### src/rtl/time_set_register.sv
// Time-set register: collects keypad digits into hour/minute/second fields while
// the setting sequence enables them, range-checks on completion and commits the
// result to the registers read by the alarm/nap timer.
module time_set_register #(
   parameter int unsigned HOUR_MAX = 23,
   parameter int unsigned MIN_MAX  = 59,
   parameter int unsigned SEC_MAX  = 59
) (
   input  logic       clock,
   input  logic       reset,
   input  logic       hour_en,
   input  logic       min_en,
   input  logic       sec_en,
   input  logic       complete_setting,
   input  logic       key_valid,
   input  logic [3:0] key_digit,
   output logic [4:0] set_hour,
   output logic [5:0] set_min,
   output logic [5:0] set_sec,
   output logic       time_valid,
   output logic       range_error,
   output logic       busy
);

   localparam int unsigned HW = 5;
   localparam int unsigned MW = 6;
   localparam int unsigned VW = 7;
   localparam int unsigned NF = 3;

   typedef enum logic [1:0] {IDLE, ENTRY, CHECK} state_t;

   state_t               state;
   logic [NF-1:0][3:0]   tens;
   logic [NF-1:0][3:0]   ones;
   logic [NF-1:0][1:0]   count;

   logic [2:0]           en;
   logic [1:0]           sel;
   logic                 one_hot;
   logic                 key_ok;
   logic [VW-1:0]        hour_val;
   logic [VW-1:0]        min_val;
   logic [VW-1:0]        sec_val;
   logic                 in_range;

   assign en = {hour_en, min_en, sec_en};

   // Decode which single field (0=hour, 1=minute, 2=second) a key targets.
   always_comb begin
      sel     = 2'd0;
      one_hot = 1'b0;
      case (en)
         3'b100: begin sel = 2'd0; one_hot = 1'b1; end
         3'b010: begin sel = 2'd1; one_hot = 1'b1; end
         3'b001: begin sel = 2'd2; one_hot = 1'b1; end
         default: begin sel = 2'd0; one_hot = 1'b0; end
      endcase
   end

   // A key is taken only if it is a decimal digit aimed at exactly one field
   // and is not coincident with the completion pulse.
   assign key_ok = key_valid && (key_digit <= 4'd9) && one_hot && !complete_setting;

   // Two-digit decimal to binary at 7 bits so that 99 is representable and rejected.
   assign hour_val = VW'(tens[0]) * 7'd10 + VW'(ones[0]);
   assign min_val  = VW'(tens[1]) * 7'd10 + VW'(ones[1]);
   assign sec_val  = VW'(tens[2]) * 7'd10 + VW'(ones[2]);

   assign in_range = (hour_val <= VW'(HOUR_MAX)) &&
                     (min_val  <= VW'(MIN_MAX))  &&
                     (sec_val  <= VW'(SEC_MAX));

   // Entry FSM with working digit storage and registered commit/pulse outputs.
   always_ff @(posedge clock or posedge reset) begin
      if (reset) begin
         state       <= IDLE;
         tens        <= '0;
         ones        <= '0;
         count       <= '0;
         set_hour    <= '0;
         set_min     <= '0;
         set_sec     <= '0;
         time_valid  <= 1'b0;
         range_error <= 1'b0;
         busy        <= 1'b0;
      end else begin
         time_valid  <= 1'b0;
         range_error <= 1'b0;
         case (state)
            IDLE: begin
               if (|en) begin
                  tens  <= '0;
                  ones  <= '0;
                  count <= '0;
                  state <= ENTRY;
                  busy  <= 1'b1;
               end
            end
            ENTRY: begin
               if (complete_setting) begin
                  state <= CHECK;
               end else if (!(|en)) begin
                  // Abort: working digits are dropped at the next entry start.
                  state <= IDLE;
                  busy  <= 1'b0;
               end else if (key_ok) begin
                  tens[sel] <= ones[sel];
                  ones[sel] <= key_digit;
                  if (count[sel] != 2'd2) begin
                     count[sel] <= count[sel] + 2'd1;
                  end
               end
            end
            CHECK: begin
               state <= IDLE;
               busy  <= 1'b0;
               if (in_range) begin
                  set_hour   <= HW'(hour_val);
                  set_min    <= MW'(min_val);
                  set_sec    <= MW'(sec_val);
                  time_valid <= 1'b1;
               end else begin
                  range_error <= 1'b1;
               end
            end
            default: begin
               state <= IDLE;
               busy  <= 1'b0;
            end
         endcase
      end
   end

endmodule
### config.mk
export PLATFORM = ihp-sg13g2
export DESIGN_NAME = time_set_register
export DESIGN_NICKNAME = d
export VERILOG_FILES = /design/src/rtl/time_set_register.sv
export SDC_FILE = /design/constraint.sdc
export NUM_CORES = 1
export LEC_CHECK = 0
export BUFFER_PORTS_ARGS = -buffer_cell sg13g2_buf_4
export CORE_UTILIZATION = 50
export CTS_BUF_LIST = sg13g2_buf_4 sg13g2_buf_8
export CTS_CLUSTER_SIZE = 6
export DETAILED_ROUTE_END_ITERATION = 12
export GPL_TIMING_DRIVEN = 0
export HOLD_SLACK_MARGIN = 0.15
export PLACE_DENSITY = 0.82
export SLEW_MARGIN = 20
export SYNTH_ARGS = -nofsm -noshare
export SYNTH_HDL_FRONTEND = slang
export SYNTH_SLANG_ARGS = --single-unit
### constraint.sdc
create_clock -name clock -period 1.9 [get_ports clock]
set_input_delay 0.57 -clock clock [delete_from_list [all_inputs] [get_ports clock]]
set_output_delay 0.57 -clock clock [all_outputs]
set_load 0.05 [all_outputs]
== After elaboration in Yosys (flattened, before gate mapping) ==
Cells that the tools add are included.

* Output and inout bits: 20
* Register bits after elaboration: 46
* Input port bits: 11
* Logic and storage cells: 80

* Multipliers: 3
* $lt $le $gt $ge: 6
* Eq/ne operators: 11
* Add/sub/neg operators: 3
* Reductions and logical operators: 15
* Muxes and demuxes: 29

{| class="wikitable"
|+ Operators by type and width
! kind !! count
|-
| 2-to-1 mux 12 bit || 7
|-
| case mux 12 bit (2 select lines) || 2
|-
| bitwise mux 12 bit || 2
|-
| adder 7 x 4 -> 7 bit || 3
|-
| multiplier 4 x 3 -> 6 bit (second input constant) || 3
|-
| less-or-equal comparator 7 x 6 -> 1 bit (second input constant) || 2
|-
| != test 2 bit (second input constant) || 5
|-
| binary-select mux 4 bit (select 2 bit) || 1
|-
| demux 4 bit (select 2 bit) || 1
|-
| 2-to-1 mux 1 bit || 8
|-
| 2-to-1 mux 4 bit || 2
|-
| case mux 2 bit (2 select lines) || 2
|-
| less-or-equal comparator 7 x 5 -> 1 bit (second input constant) || 1
|-
| logical AND 1 bit || 6
|-
| 2-to-1 mux 2 bit || 3
|-
| OR reduction 3 bit || 2
|-
| AND reduction 5 bit || 1
|-
| less-or-equal comparator 4 bit (second input constant) || 1
|-
| AND reduction 2 bit || 2
|-
| == test 3 x 1 -> 1 bit (second input constant) || 1
|-
| == test 3 x 2 -> 1 bit (second input constant) || 1
|-
| == test 3 bit (second input constant) || 1
|-
| < comparator 2 x 3 -> 1 bit (second input constant) || 1
|-
| != test 3 bit (second input constant) || 1
|-
| 8 further kinds || 8
|}

== Logic depth before layout (Yosys ltp) ==
Gate-level depths: netlist (run 1).

* Depth in word-level cells: 11
* Mapped depth: 10
* Gate-level depth less buffers: 7

== Least setup slack after synthesis (run 1) ==
Ideal clock, no wire load.

* Path kind: input-to-reg
* From: in sec_en
* To: reg tens[1] (netlist bit)
* Data arrival time: 1.466 ns
* Buffers on the path: 2
* Path slack: 0.308 ns
* Cell stages on the path: 9
* Data required time: 1.774 ns
* Library setup time: 0.126 ns
* Cells stage by stage: xor2_1 > mux2_1 > nand4_1 > nand2b_1 > and2_1 > buf_1 > buf_1 > nand2b_1 > a21oi_1

* Word-level cells in the longest chain between the ends: 11
* Elaborated cells between the ends (all ways): 25
* Classes of those cells: 2 x order compare; 6 x eq/ne; 11 x mux; 6 x reduce/logical

{| class="wikitable"
|+ Ends and longest elaborated chain
! what !! RTL line !! text
|-
| start: declaration || 13 || <nowiki>input logic sec_en,</nowiki>
|-
| == test 3 x 1 -> 1 bit / == test 3 x 2 -> 1 bit (equally long branches) || 52 || <nowiki>case (en)</nowiki>
|-
| case mux 2 bit (2 select lines) || 52 ||
|-
| < comparator 2 x 3 -> 1 bit / >= comparator 2 x 1 -> 1 bit (equally long branches) || - ||
|-
| logical AND 1 bit || - ||
|-
| 2-to-1 mux 4 bit (implied by the code) || 107 || <nowiki>tens[sel] <= ones[sel];</nowiki>
|-
| demux 4 bit (select 2 bit) || 107 ||
|-
| bitwise mux 12 bit || 107 ||
|-
| 2-to-1 mux 12 bit || 106 || <nowiki>end else if (key_ok) begin</nowiki>
|-
| 2-to-1 mux 12 bit || 102 || <nowiki>end else if (!(|en)) begin</nowiki>
|-
| 2-to-1 mux 12 bit || 100 || <nowiki>if (complete_setting) begin</nowiki>
|-
| case mux 12 bit (2 select lines) || 89 || <nowiki>case (state)</nowiki>
|-
| end signal: indexed assignment || 107 ||
|-
| end: declaration || 33 || <nowiki>logic [NF-1:0][3:0] tens;</nowiki>
|}

Parallel ways exist; a longest one is shown, timed or not. The select of a mux whose other input is x is not followed.
A chain may end at the register's enable or synchronous reset.

== Final worst setup path (run 1) ==
* From: reg ones[10] (netlist bit)
* To: reg set_hour[0]

* Word-level cells in the longest chain between the ends: 4

{| class="wikitable"
|+ Ends and longest elaborated chain
! what !! RTL line !! text
|-
| start: declaration || 34 || <nowiki>logic [NF-1:0][3:0] ones;</nowiki>
|-
| start signal: indexed assignment || 108 || <nowiki>ones[sel] <= key_digit;</nowiki>
|-
| adder 7 x 4 -> 7 bit || 67 || <nowiki>assign sec_val = VW'(tens[2]) * 7'd10 + VW'(ones[2]);</nowiki>
|-
| less-or-equal comparator 7 x 6 -> 1 bit || 71 || <nowiki>(sec_val <= VW'(SEC_MAX));</nowiki>
|-
| logical AND 1 bit || 70 || <nowiki>(min_val <= VW'(MIN_MAX)) &&</nowiki>
|-
| AND reduction 2 bit (no source line) || - ||
|-
| end signal: assignment || 118 || <nowiki>set_hour <= HW'(hour_val);</nowiki>
|-
| end: declaration || 17 || <nowiki>output logic [4:0] set_hour,</nowiki>
|}

Every way passes these cells.

==> results of run 1 <==
-- stage by stage --
stage / worst slack [ns] / power [W] / util [%] / hold slack (ns) / cell area [um2]
2_1_floorplan: 0.308 / 0.00187 / - / 0.274 / 5130
3_3_place_gp: -0.0331 / 0.00201 / 56.2 / 0.297 / 5570
3_5_place_dp: -0.386 / 0.00204 / 58.3 / 0.310 / 5770
4_1_cts: 0.00450 / 0.00243 / 60.1 / 0.323 / 5960
5_1_grt: -0.0388 / 0.00253 / 61.1 / 0.338 / 6050
6_report: 0.132 / 0.00243 / 61.1 / 0.320 / 6050
-- layer usage --
layer | vias to the layer above | wire length (um) | global-route usage, %
Metal5 | - | 0 | 0
Metal3 | 94 | 4110 | 11.4
Metal2 | 1166 | 4860 | 18.9
Metal4 | 0 | 519 | 0.102
Metal1 | 1291 | - | -
-- report_power, final --
part / switching [W] / internal (W)
Combinational: 0.000305 / 0.000243
Sequential: 0.0000436 / 0.00145
Clock: 0.000211 / 0.000177
Total: 0.000560 / 0.00187
-- cells by family after synthesis --
family,after synthesis
AND/OR/NAND/NOR,113
multiplexers,20
flip-flops,46
buffers and inverters,54
AO/OA/AOI/OAI,68
XOR/XNOR,26
-- flip-flops by register name, summed over array words and instances, names as in the netlist --
| name | flops |
|---|---|
| ones | 12 |
| tens | 12 |
| set_min | 6 |
| set_sec | 6 |
| set_hour | 5 |
| state | 2 |
| busy | 1 |
| range_error | 1 |
| time_valid | 1 |
-- worst max-delay path: cells and delay by family, from the launching register on --
kind | cells | cell delay (ns)
DFF | 1 | 0.22
AOI/OAI and AO/OA | 3 | 0.33
muxes | 1 | 0.13
and+or+nand+nor | 3 | 0.36
buffers and inverters | 6 | 0.60
-- cells in the final DEF, fill, tap and decap left out, drive strengths merged --
master / netlist / routed
nand4: 6 / 6
a221oi: 8 / 8
nand3b: 3 / 3
mux2: 20 / 20
nand2b: 18 / 18
nand2: 32 / 32
or3: 4 / 4
nor2b: 7 / 7
nor3: 8 / 8
a21oi: 24 / 24
buf: 22 / 94
inv: 32 / 34
nor4: 3 / 3
a22oi: 17 / 17
o21ai: 15 / 15
nor2: 15 / 15
xor2: 11 / 11
a21o: 4 / 4
and2: 6 / 6
nand3: 7 / 7
dfrbpq: 46 / 46
or2: 4 / 4
xnor2: 15 / 15
-- layout make-up --
type | count | area share [%]
sequential | 46 | 37.3
inverter | 32 | 2.94
timing repair buffer | 63 | 12.4
buffer | 22 | 4.50
clock buffer | 9 | 2.16
clock inverter | 2 | 0.180
multi-input combinational | 227 | 40.6
-- path summary, 6_finish.rpt --
check                                     endpoint  slack (ns)  cells past startpoint
max                        set_hour[0]$_DFFE_PP0P_        0.13                     13
min                            tens[0]$_DFFE_PP0P_        0.32                      2
max in group asynchronous      ones[5]$_DFFE_PP0P_        0.61                      5
min reg2reg                    tens[0]$_DFFE_PP0P_        0.32                      2
min in group asynchronous   set_sec[5]$_DFFE_PP0P_        0.71                      3
max reg2reg                set_hour[0]$_DFFE_PP0P_        0.13                     13
-- timing repair --
| action | CTS | global route |
|---|---|---|
| endpoints found under the setup margin | 15 | 10 |
| resized for setup | 13 | 12 |
| setup buffers | 1 | 4 |
| pin swaps | 2 | 5 |
| hold buffers | 0 | 0 |
==> results.txt, run 1 <==
The achievable frequency is 566 MHz. Sorting the synthesized cells by area gives the leading types as dfrbpq_1 44%, mux2_1 7.1%, nand2_1 4.5%, xnor2_1 4.2%, a21oi_1 4.2%. After synthesis, the largest family of logic cells by area is simple AND/OR/NAND/NOR gates.

Among all flip-flop cells after synthesis, the most frequent one is dfrbpq_1. The static leakage is 278 nW. The number of global-route vias before repair is 2567. The clock tree from TritonCTS is built. The clock skew after layout came out at between 0.004 and 0.005 ns.

The sum of negative setup slack is 0 ns. The cell with the largest stage delay on the worst path is dfrbpq_1. The synthesized net count is 338. The final route contains approximately 2600 vias.

The xor and xnor fraction of the mapped netlist area is 7.35%. In this run the most critical hold path is launched from ones[0]$_DFFE_PP0P_. The simple-gate share of the synthesized area came out at 19.3%.

The critical path endpoint category is a register. The count of warnings emitted by yosys is 1. STA puts the critical path data arrival time at 1.88 ns. The clock transition at the registers of the reported paths came out at 0.05 ns. The fraction of layout instances using a drive strength above 1 is a little under a fifth. The floorplan die width came out at about 140 um. The minimum clock period came out at 1.77 ns. The area taken by flip-flops and latches came out at approximately 0.0023 mm2. The TritonCTS buffer count came out at 9. Port buffering added 30 buffers. The total number of clock tree sinks came out at 46. The total I/O pin count is 31. Entering global routing, the biggest net connects 9 pins. In this run the standard cell core region covers ~0.01 mm2. The run finished with clean final reports.

The mux share of post-synthesis cell area is 7.07%. The number of distinct library cell variants in the gate-level netlist after synthesis came out at 27. The max-fanout violation count came out at 0.

The total number of tap cells came out at 0. The total of endpoints with negative setup slack in the final report is 0. dfrbpq_1 takes more of the synthesized area than any other cell. The wire length per cell after detailed routing is 23.7 um. The critical path goes through buf_2, buf_4, nor2_1, or3_1, a21oi_1, a221oi_1, a22oi_1, nand4_1, buf_4, buf_8, buf_8, buf_8, mux2_1. The number of nets in the final layout came out at 412.

The estimated wirelength of the detail-placed design is 7.21 mm. The part of the cycle the worst path needs came out at 93.0%. The max-slew headroom at the worst pin came out at 86.3%. The peak supply drop is 0.00407 V. The length of the first detailed-routing pass in iterations is 4. At the end of routability-driven placement, the weighted congestion stood at 0.486. The fill cell total of the finished layout is 515. From synthesis to final layout, the design area changed by 17.8%. After synthesis, the mean cell area works out to between 15 and 20 um2. The synthesized netlist devotes 13.7% of its cell area to compound gates. The number of standard cells in the final layout excluding fillers came out at 401. The repair_antennas step left the layout with diodes totalling 0. The footprint of the multi-input gates is between 0.002 and 0.0025 mm2. The startpoint of the most critical setup path is ones[10]$_DFFE_PP0P_. The worst register-to-register path begins at ones[10]$_DFFE_PP0P_.

The remaining routing DRC violations is 0. The commonest cells after synthesis are 46 x dfrbpq_1, 32 x inv_1, 32 x nand2_1. The number of antenna violations at the first check in global routing is 0.

In the global route stage, overall resource usage came out at between 7 and 8%. The critical path start-end classification is register to register. The synthesized flop and latch total is 46. The longest clock path from root to sink contains 2 buffers. The top cell type's share of synthesized area came out at 43.9%.

The floorplan step defined a die boundary enclosing 0.0186 mm2. The effective utilization at floorplan came out at 51.8%. Wires add up to 9.49 mm. The largest stage delay on the critical path is between 0.2 and 0.25 ns.

The per-cell via count in the routed design is 6.36. Once detail routing completed, the nets flagged for antenna violations numbered 0. Measured along the y axis, the die boundary spans 136 um. The number of cell rows came out at 26. The total power divided by cell area is 402 mW/mm2. The number of instances in the placed design is 385. The path class of the tightest hold or removal check is register to register. The clock insertion delay at the later pin of the skew report is 0.22 ns. The most common cell in the synthesized netlist is dfrbpq_1. The element type at the critical path start is a register. Clock tree synthesis selected as its root buffer the cell buf_4. The count of H-tree levels built during CTS is 3.

The cell area that synthesis handed to floorplanning was 0.00513 mm2. The cell count after synthesis is 327. The top fanout value on the critical path is 8. The global-route wire length before repair is 15.8 mm. The required time of the worst setup path is 2.01 ns. The max-cap check violation count is 0. The number of max-slew violations in the final report is 0.

The iteration-0 DRC count of the detailed router is approximately 110. The pin slew with the least headroom to its limit came out at around 0.34 ns. The sequential-to-total area share from yosys stat came out at 43.9%. Summed over all layers, the global routing overflow is 0. The count of final hold-check violations is 0. The cell repeated most along the worst path is buf_8.
(Power assumes the default switching activity.)
==> inputs of run 2 (changes only) <==
--- a/config.mk
+++ b/config.mk
@@ -5,7 +5,9 @@
 export SDC_FILE = /design/constraint.sdc
 export NUM_CORES = 1
 export LEC_CHECK = 0
+export ABC_AREA = 1
 export BUFFER_PORTS_ARGS = -buffer_cell sg13g2_buf_4
+export CAP_MARGIN = 25
 export CORE_UTILIZATION = 50
 export CTS_BUF_LIST = sg13g2_buf_4 sg13g2_buf_8
 export CTS_CLUSTER_SIZE = 6
==> run 2 against run 1 <==
Total power down 3.0%. Wire length shrank 16%. Register-to-register slack improved by 0.03 ns. Synthesized cell count grew 2.1%. Critical path type unchanged.
==> results.txt, run 2 <==
The library cell used most frequently in the layout, excluding fill and tap cells, is nand2_1. By area, the combinational part of the netlist is dominated by simple AND/OR/NAND/NOR gates. The fill cell total of the finished layout came out at 482 (-6.4%). The synthesized flop and latch total came out at 46 (unchanged). The largest stage delay on the critical path was 0.24 ns (+0.02 ns). The max-slew headroom at the worst pin is 81.7% (-4.6 points). The minimum clock period is 1.74 ns (-0.0268 ns).

Setup repair after global routing left no endpoint under its margin. The total global-route track usage came out at 6.39% (-1.0 points). The number of nets in the final layout came out at 412 (unchanged). The Metal4 wirelength from detailed routing is 300 um (-42%). The post-route antenna net violation count came to 0 (unchanged). The final instance area came out at 0.00557 mm2 (-8.0%).

The die outline area came out at 0.0175 mm2 (-5.8%). The count of final hold-check violations is 0 (unchanged). The number of max-slew violations in the final report came out at 0 (unchanged). The clock tree buffer depth was 2 (unchanged). The most used standard cell by instance count after synthesis is nand2_1. The length of the first detailed-routing pass in iterations came out at 4 (unchanged).

The arrival time at the worst endpoint came out at 1.85 ns (-0.03 ns). The critical path in this run is classified as register to register. The clock skew after layout came out at 0.00460 ns (+0.000561 ns). The iteration-0 DRC count of the detailed router came to 134 (+25%). The residual overflow from global routing came out at 0 (unchanged). The simple-gate share of the synthesized area came out at 30.0% (+11 points). The core footprint was 0.00916 mm2 (-7.5%). The static leakage is 256 nW (-8.1%). The height of the chip is 132 um (-2.9%).

The total of endpoints with negative setup slack in the final report is 0 (unchanged). The largest registers in the layout are ones x12, tens x12. The clock insertion delay at the later pin of the skew report came out at 0.23 ns (about the same).

dfrbpq_1 takes more of the synthesized area than any other cell. The flow ran to the end, and the final reports show no timing, DRC or antenna violations. The total power divided by cell area was 424 mW/mm2 (+5.4%). The worst min-delay path class is register to register. The top fanout value on the critical path came out at 8 (unchanged). The net switching power is 0.000552 W (-1.4%). The area growth from synthesis to final layout came out at 17.5%. The fraction of layout instances using a drive strength above 1 came out at 19.5% (+1.0 points). The clock transition at the registers of the reported paths is 0.05 ns (about the same). The number of cell rows is 25 (-3.8%). The total of hold buffers inserted after clock tree synthesis came out at 0 (unchanged).

The count of warnings emitted by yosys is 1 (unchanged). The synthesized area divided by synthesized cell count came out at 14.2 um2 (-9.7%). The share of total power consumed by net switching came to 23.4% (+0.37 points).

The remaining routing DRC violations came out at 0 (unchanged). The detailed-routing wirelength on Metal2 is 4.17 mm (-14%). The per-cell via count in the routed design came out at 5.56 (-13%). The xor and xnor fraction of the mapped netlist area came out at 6.13% (-1.2 points). The synthesized net count came out at 345 (+2.1%). The area taken by flip-flops and latches came out at 0.00227 mm2 (+0.64%). The required time of the worst setup path came out at 2.01 ns (about the same).

The root buffer cell chosen for the clock tree is buf_4. The number of distinct library cell variants in the gate-level netlist after synthesis is 23 (-15%). The internal power component came to 0.00181 W (-3.5%). The share of total power in the clock network came out at 16.1% (about the same).

Ranked by total cell area, the synthesized netlist is headed by dfrbpq_1 48%, nand2_1 12%, o21ai_1 5.7%, inv_1 4.9%, nand3_1 4.8%. The floorplan die width is 132 um (-2.9%). The overall power of the completed layout came to 0.00236 W (-3.0%). The max-fanout violation count was 0 (unchanged). The commonest cells after synthesis are 78 x nand2_1, 46 x dfrbpq_1, 43 x inv_1. The port buffer count came out at 30 (unchanged). The number of antenna violations at the first check in global routing was 0 (unchanged). The critical path goes through nand2_1, inv_1, nand3_1, nand2_1, nor2_2, nand3_1, xnor2_1, nor2_2, buf_4, nand3_1, buf_4, buf_2, buf_8, buf_4, nand2_2, nand2_1.

The achievable frequency was 574 MHz (+1.5%). The sequential-to-total area share from yosys stat is 47.6% (+3.7 points). The wire length per cell after detailed routing came out at 19.8 um (-16%).

The most used flip-flop cell after synthesis is dfrbpq_1. The global-route wire length before repair came out at 12.9 mm (-18%). The TritonCTS buffer count is 9 (unchanged). The relative contribution of sequential cells to total power came out at 63.5% (+2.1 points). STA classifies the critical path endpoint as a register. The top cell type's share of synthesized area is 47.6% (+3.7 points). The total number of tap cells came out at 0 (unchanged).

The final antenna diode count is 0 (unchanged). The Metal3 wire length is 3.46 mm (-16%). The count of H-tree levels built during CTS came to 3 (unchanged). The footprint of the multi-input gates came out at 0.00218 mm2 (-11%).

The estimated wirelength of the detail-placed design came to 6.19 mm (-14%). The total routed wirelength was 7.93 mm (-16%). The combinational power share came to 20.4% (-2.2 points). The buffer and inverter count on the worst path came out at 6 (unchanged).

The pin slew with the least headroom to its limit is 0.459 ns (+0.115 ns). The standard cell area after detailed placement came out at 0.00529 mm2 (-8.3%). The number of global-route vias before repair is 2245 (-13%).

The total number of clock tree sinks came out at 46 (unchanged). The weighted congestion at the end of routability-driven global placement is 0.493 (+1.3%). The kind of cell with the highest combined delay along the critical path is simple AND/OR/NAND/NOR gates. The complex-gate fraction of the synthesized area is 9.39% (-4.3 points).

The total I/O pin count came out at 31 (unchanged). The slowest stage of the critical path is the dfrbpq_1 cell. The cell count after synthesis is 334 (+2.1%). The effective utilization at floorplan came to 51.7% (-0.15 points).

The part of the cycle the worst path needs came out at 91.6% (-1.4 points). The via count is 2230 (-13%). The mux share of post-synthesis cell area is 0% (-7.1 points).

STA classifies the critical path startpoint as a register. The peak supply drop is 0.00512 V (+26%). The max-cap check violation count came out at 0 (unchanged). In the layout the commonest cells are 76 x nand2_1, 45 x inv_1, 43 x buf_4. The largest net degree at the start of global routing came out at 9 (unchanged). The netlist area before placement came out at 0.00474 mm2 (-7.8%).

TritonCTS built the clock tree.
-- run 2: changes by cell type after synthesis, moves of 13 or more --
cell	change
a22oi_1	-17
mux2_1	-20
nand2_1	+46
nand2b_1	-13
nand3_1	+18
o21ai_1	+15
-- run 2: timing repair --
action / 4_1_cts / 5_1_grt
pin swaps: 1 / 8
setup buffers: 0 / 9
setup endpoints to repair: 8 / 12
resized for setup: 8 / 12
-- run 2: power groups by stage --
stage | Sequential (W) | Combinational, W | Clock, W
global placement | 0.00151 | 0.000439 | 0
floorplan | 0.00160 | 0.000218 | 0
detailed placement | 0.00151 | 0.000468 | 0
finish | 0.00150 | 0.000481 | 0.000380
CTS | 0.00150 | 0.000473 | 0.000392
global route | 0.00151 | 0.000520 | 0.000419
-- run 2: final timing paths --
path | to | from | depth (start not counted) | slack [ns]
worst min-delay path | set_sec[0]$_DFFE_PP0P_ | set_sec[0]$_DFFE_PP0P_ | 2 | 0.29
worst min register to register | set_sec[0]$_DFFE_PP0P_ | set_sec[0]$_DFFE_PP0P_ | 2 | 0.29
worst max-delay path | set_sec[4]$_DFFE_PP0P_ | tens[10]$_DFFE_PP0P_ | 16 | 0.16
worst max register to register | set_sec[4]$_DFFE_PP0P_ | tens[10]$_DFFE_PP0P_ | 16 | 0.16
min in group asynchronous | tens[0]$_DFFE_PP0P_ | reset | 4 | 0.80
max in group asynchronous | ones[10]$_DFFE_PP0P_ | reset | 5 | 0.72
-- run 2: final cells by class --
| type | count | share of cell area, % |
|---|---|---|
| clock inverter | 2 | 0.196 |
| inverter | 43 | 4.20 |
| sequential | 46 | 40.7 |
| timing repair buffer | 56 | 11.7 |
| clock buffer | 9 | 2.35 |
| buffer | 9 | 1.69 |
| multi-input combinational | 236 | 39.1 |
-- run 2: per-layer routing --
layer | part of all wire [%] | track usage (%) | up-vias
Metal4 | 3.8 | 0.188 | 0
Metal3 | 44 | 9.93 | 40
Metal2 | 53 | 16.3 | 943
Metal1 | - | - | 1247
Metal5 | 0 | 0 | -
-- run 2: metrics by stage --
stage	utilization, %	hold slack [ns]	instances	TNS, ns	setup WS (ns)
2_1_floorplan	-	0.272	334	0	0.235
5_1_grt	60.8	0.307	401	0	0.0106
6_report	60.8	0.290	401	0	0.159
4_1_cts	59.5	0.295	392	0	0.0334
3_5_place_dp	57.8	0.282	381	-1.72	-0.157
3_3_place_gp	56.4	0.278	364	-0.0660	-0.00585
-- run 2: kinds of logic (layout without fill, tap and decap cells) --
| family | Yosys count | after routing |
|---|---|---|
| and+or+nand+nor | 169 | 169 |
| DFF | 46 | 46 |
| buffers and inverters | 52 | 119 |
| AOI/OAI and AO/OA | 47 | 47 |
| xor gates and xnor gates | 20 | 20 |
-- run 2: worst reg2reg max path, stage delays in order, from the launching register on --
cell,delay (ns)
dfrbpq_1,0.24
nand2_1,0.07
inv_1,0.06
nand3_1,0.06
nand2_1,0.09
nor2_2,0.09
nand3_1,0.12
xnor2_1,0.15
nor2_2,0.07
buf_4,0.12
nand3_1,0.09
buf_4,0.09
buf_2,0.12
buf_8,0.10
buf_4,0.10
nand2_2,0.03
nand2_1,0.04
==> inputs of run 3 (changes only) <==
--- a/config.mk
+++ b/config.mk
@@ -8,13 +8,13 @@
 export ABC_AREA = 1
 export BUFFER_PORTS_ARGS = -buffer_cell sg13g2_buf_4
 export CAP_MARGIN = 25
-export CORE_UTILIZATION = 50
+export CORE_UTILIZATION = 55
 export CTS_BUF_LIST = sg13g2_buf_4 sg13g2_buf_8
 export CTS_CLUSTER_SIZE = 6
 export DETAILED_ROUTE_END_ITERATION = 12
 export GPL_TIMING_DRIVEN = 0
 export HOLD_SLACK_MARGIN = 0.15
-export PLACE_DENSITY = 0.82
+export PLACE_DENSITY = 0.88
 export SLEW_MARGIN = 20
 export SYNTH_ARGS = -nofsm -noshare
 export SYNTH_HDL_FRONTEND = slang
==> run 3 against run 2 <==
Design area is 0.88% higher. Non-clock buffer count is 4 higher. Register-to-register slack worse by 0.04 ns. Final cell count is 1.0% higher. Critical path type unchanged. Global-route usage is 0.77 points higher. Combinational power is 7.7% higher. Sequential share of layout area is 0.39 points lower. Worst hold slack better by 0.0018 ns. Clock power hardly changed. Clock skew is 0.00075 ns higher. Total power is 1.6% higher. Sequential power hardly changed.
==> results.txt, run 3 (synthesized netlist as in run 2, its figures left out) <==
The minimum clock period is 1.78 ns (+0.0429 ns). The via count was 2404 (+7.8%). The number of max-slew violations in the final report is 0 (unchanged). The pin slew with the least headroom to its limit is 0.458 ns (-0.00150 ns). The count of H-tree levels built during CTS is 3 (unchanged).

The global-route wire length before repair came out at 13.2 mm (+2.2%). The floorplan die width came out at 128 um (-3.4%). The post-route antenna net violation count was 0 (unchanged).

The number of cell rows came out at 24 (-4.0%). The share of total power in the clock network was 15.9% (-0.2 points). The relative contribution of sequential cells to total power is 62.5% (-1.0 points). The total of hold buffers inserted after clock tree synthesis is 0 (unchanged). The height of the chip came out at 128 um (-3.4%). The total routed wirelength came to 8.34 mm (+5.2%). The clock transition at the registers of the reported paths is 0.05 ns (about the same). The residual overflow from global routing was 0 (unchanged). The port buffer count is 30 (unchanged). The top fanout value on the critical path is 8 (unchanged).

The library cells used most frequently in the layout, excluding fill and tap cells, are 75 x nand2_1, 45 x inv_1, 41 x buf_4. The total of endpoints with negative setup slack in the final report came to 0 (unchanged). The final antenna diode count was 0 (unchanged). The library cell used most frequently in the layout, excluding fill and tap cells, is nand2_1. The iteration-0 DRC count of the detailed router came out at 118 (-12%). The total I/O pin count is 31 (unchanged). The total global-route track usage is 7.16% (+0.77 points). The combinational power share came out at 21.6% (+1.2 points). The total power divided by cell area came to 426 mW/mm2 (+0.67%). The remaining routing DRC violations came out at 0 (unchanged). The largest net degree at the start of global routing was 9 (unchanged). The peak supply drop is 0.00487 V (-4.9%). The die outline area came out at 0.0163 mm2 (-6.7%). The critical path endpoint category is a register.

The wire length per cell after detailed routing is 20.6 um (+4.1%). TritonCTS built the clock tree. The max-cap check violation count was 0 (unchanged). The achievable frequency is 561 MHz (-2.4%). The internal power component came out at 0.00183 W (+1.3%).

The effective utilization at floorplan is 56.6% (+5.0 points). The required time of the worst setup path was 2.02 ns (about the same). The core footprint is 0.00836 mm2 (-8.8%). The setup slack after placement came out at -0.173 ns (-0.0154 ns).

The number of global-route vias before repair was 2303 (+2.6%). The length of the first detailed-routing pass in iterations came out at 4 (unchanged). The flow ran to the end, and the final reports show no timing, DRC or antenna violations. The clock skew after layout is 0.00535 ns (+0.000745 ns). The worst setup path is launched from a register. The sum of negative setup slack came out at 0 ns (unchanged). The per-cell via count in the routed design is 5.94 (+6.7%). The TritonCTS buffer count came to 9 (unchanged).

The max-slew headroom at the worst pin came out at 81.7% (about the same). The static leakage came out at 203 nW (-21%). The weighted congestion at the end of routability-driven global placement is 0.479 (-2.8%). The net switching power was 0.000565 W (+2.3%). The fraction of layout instances using a drive strength above 1 is 19.3% (-0.19 points).

The critical path is of the register to register type. The largest registers in the layout are ones x12, tens x12. The count of final hold-check violations is 0 (unchanged). The clock insertion delay at the later pin of the skew report is 0.23 ns (about the same). The root buffer cell chosen for the clock tree is buf_4. The estimated wirelength of the detail-placed design came out at 6.38 mm (+3.1%).

The max-fanout violation count came out at 0 (unchanged). In this run the worst hold path is classified as register to register. The worst setup margin is 0.116 ns (-0.0429 ns). The number of nets in the final layout came to 416 (+0.97%). The total number of tap cells is 0 (unchanged).

The area growth from synthesis to final layout is 18.6%. The share of total power consumed by net switching was 23.6% (+0.17 points). The part of the cycle the worst path needs came out at 93.9% (+2.3 points). The arrival time at the worst endpoint came out at 1.90 ns (+0.05 ns). The total number of clock tree sinks came out at 46 (unchanged).

The clock tree buffer depth came out at 2 (unchanged). The number of antenna violations at the first check in global routing came out at 0 (unchanged).
==> run 3: timing repair <==
item	CTS	global route
setup endpoints to repair	8	12
pin swaps	0	6
resized for setup	7	16
setup buffers	0	13
==> run 3: metrics by stage <==
stage                     area, um2  std cells  utilization (%)  hold WS (ns)  total power (W)
after detailed placement       5290        381             63.3         0.283          0.00199
final                          5620        405             67.2         0.291          0.00239
after floorplan                4740        334                -         0.272          0.00181
after global routing           5620        405             67.2         0.302          0.00249
after CTS                      5450        392             65.2         0.296          0.00237
after global placement         5170        364             61.8         0.277          0.00195
==> run 3: power groups by stage <==
stage | clock (W) | sequential, W | combinational (W)
floorplan | 0 | 0.00160 | 0.000218
global placement | 0 | 0.00151 | 0.000439
detailed placement | 0 | 0.00151 | 0.000473
CTS | 0.000394 | 0.00150 | 0.000477
global route | 0.000426 | 0.00150 | 0.000562
finish | 0.000381 | 0.00150 | 0.000518
==> run 3: worst paths after layout <==
path	start	depth (start not counted)	slack, ns	endpoint
max reg2reg	tens[4]$_DFFE_PP0P_	15	0.12	set_min[3]$_DFFE_PP0P_
max in group asynchronous	reset	5	0.69	tens[6]$_DFFE_PP0P_
min	set_sec[4]$_DFFE_PP0P_	2	0.29	set_sec[4]$_DFFE_PP0P_
min reg2reg	set_sec[4]$_DFFE_PP0P_	2	0.29	set_sec[4]$_DFFE_PP0P_
max	tens[4]$_DFFE_PP0P_	15	0.12	set_min[3]$_DFFE_PP0P_
min in group asynchronous	reset	3	0.67	set_sec[5]$_DFFE_PP0P_
==> run 3: cell type report <==
cell class | instances | area, um2
Buffer | 9 | 94.3
Clock buffer | 9 | 131
Clock inverter | 2 | 10.9
Fill cell | 422 | 2750
Inverter | 43 | 234
Multi-Input combinational cell | 236 | 2180
Sequential cell | 46 | 2270
Timing Repair Buffer | 60 | 697
==> run 3: critical path, cell delays in order (launching register included) <==
cell	delay, ns
dfrbpq_2	0.22
nand2_2	0.07
o21ai_1	0.17
nand2_2	0.10
nand2_2	0.06
nand3_1	0.13
xnor2_1	0.19
a21oi_2	0.13
buf_8	0.10
nand3_1	0.07
buf_4	0.09
buf_4	0.09
buf_8	0.08
buf_8	0.08
nand2_2	0.03
nand2_1	0.05
==> run 3: metal layers <==
layer | vias to the layer above | GRT usage [%] | wire [um] | part of all wire, %
Metal1 | 1261 | - | - | -
Metal2 | 1079 | 18.9 | 4460 | 54
Metal3 | 64 | 10.7 | 3530 | 42
Metal4 | 0 | 0 | 348 | 4.2
Metal5 | - | 0 | 0 | 0
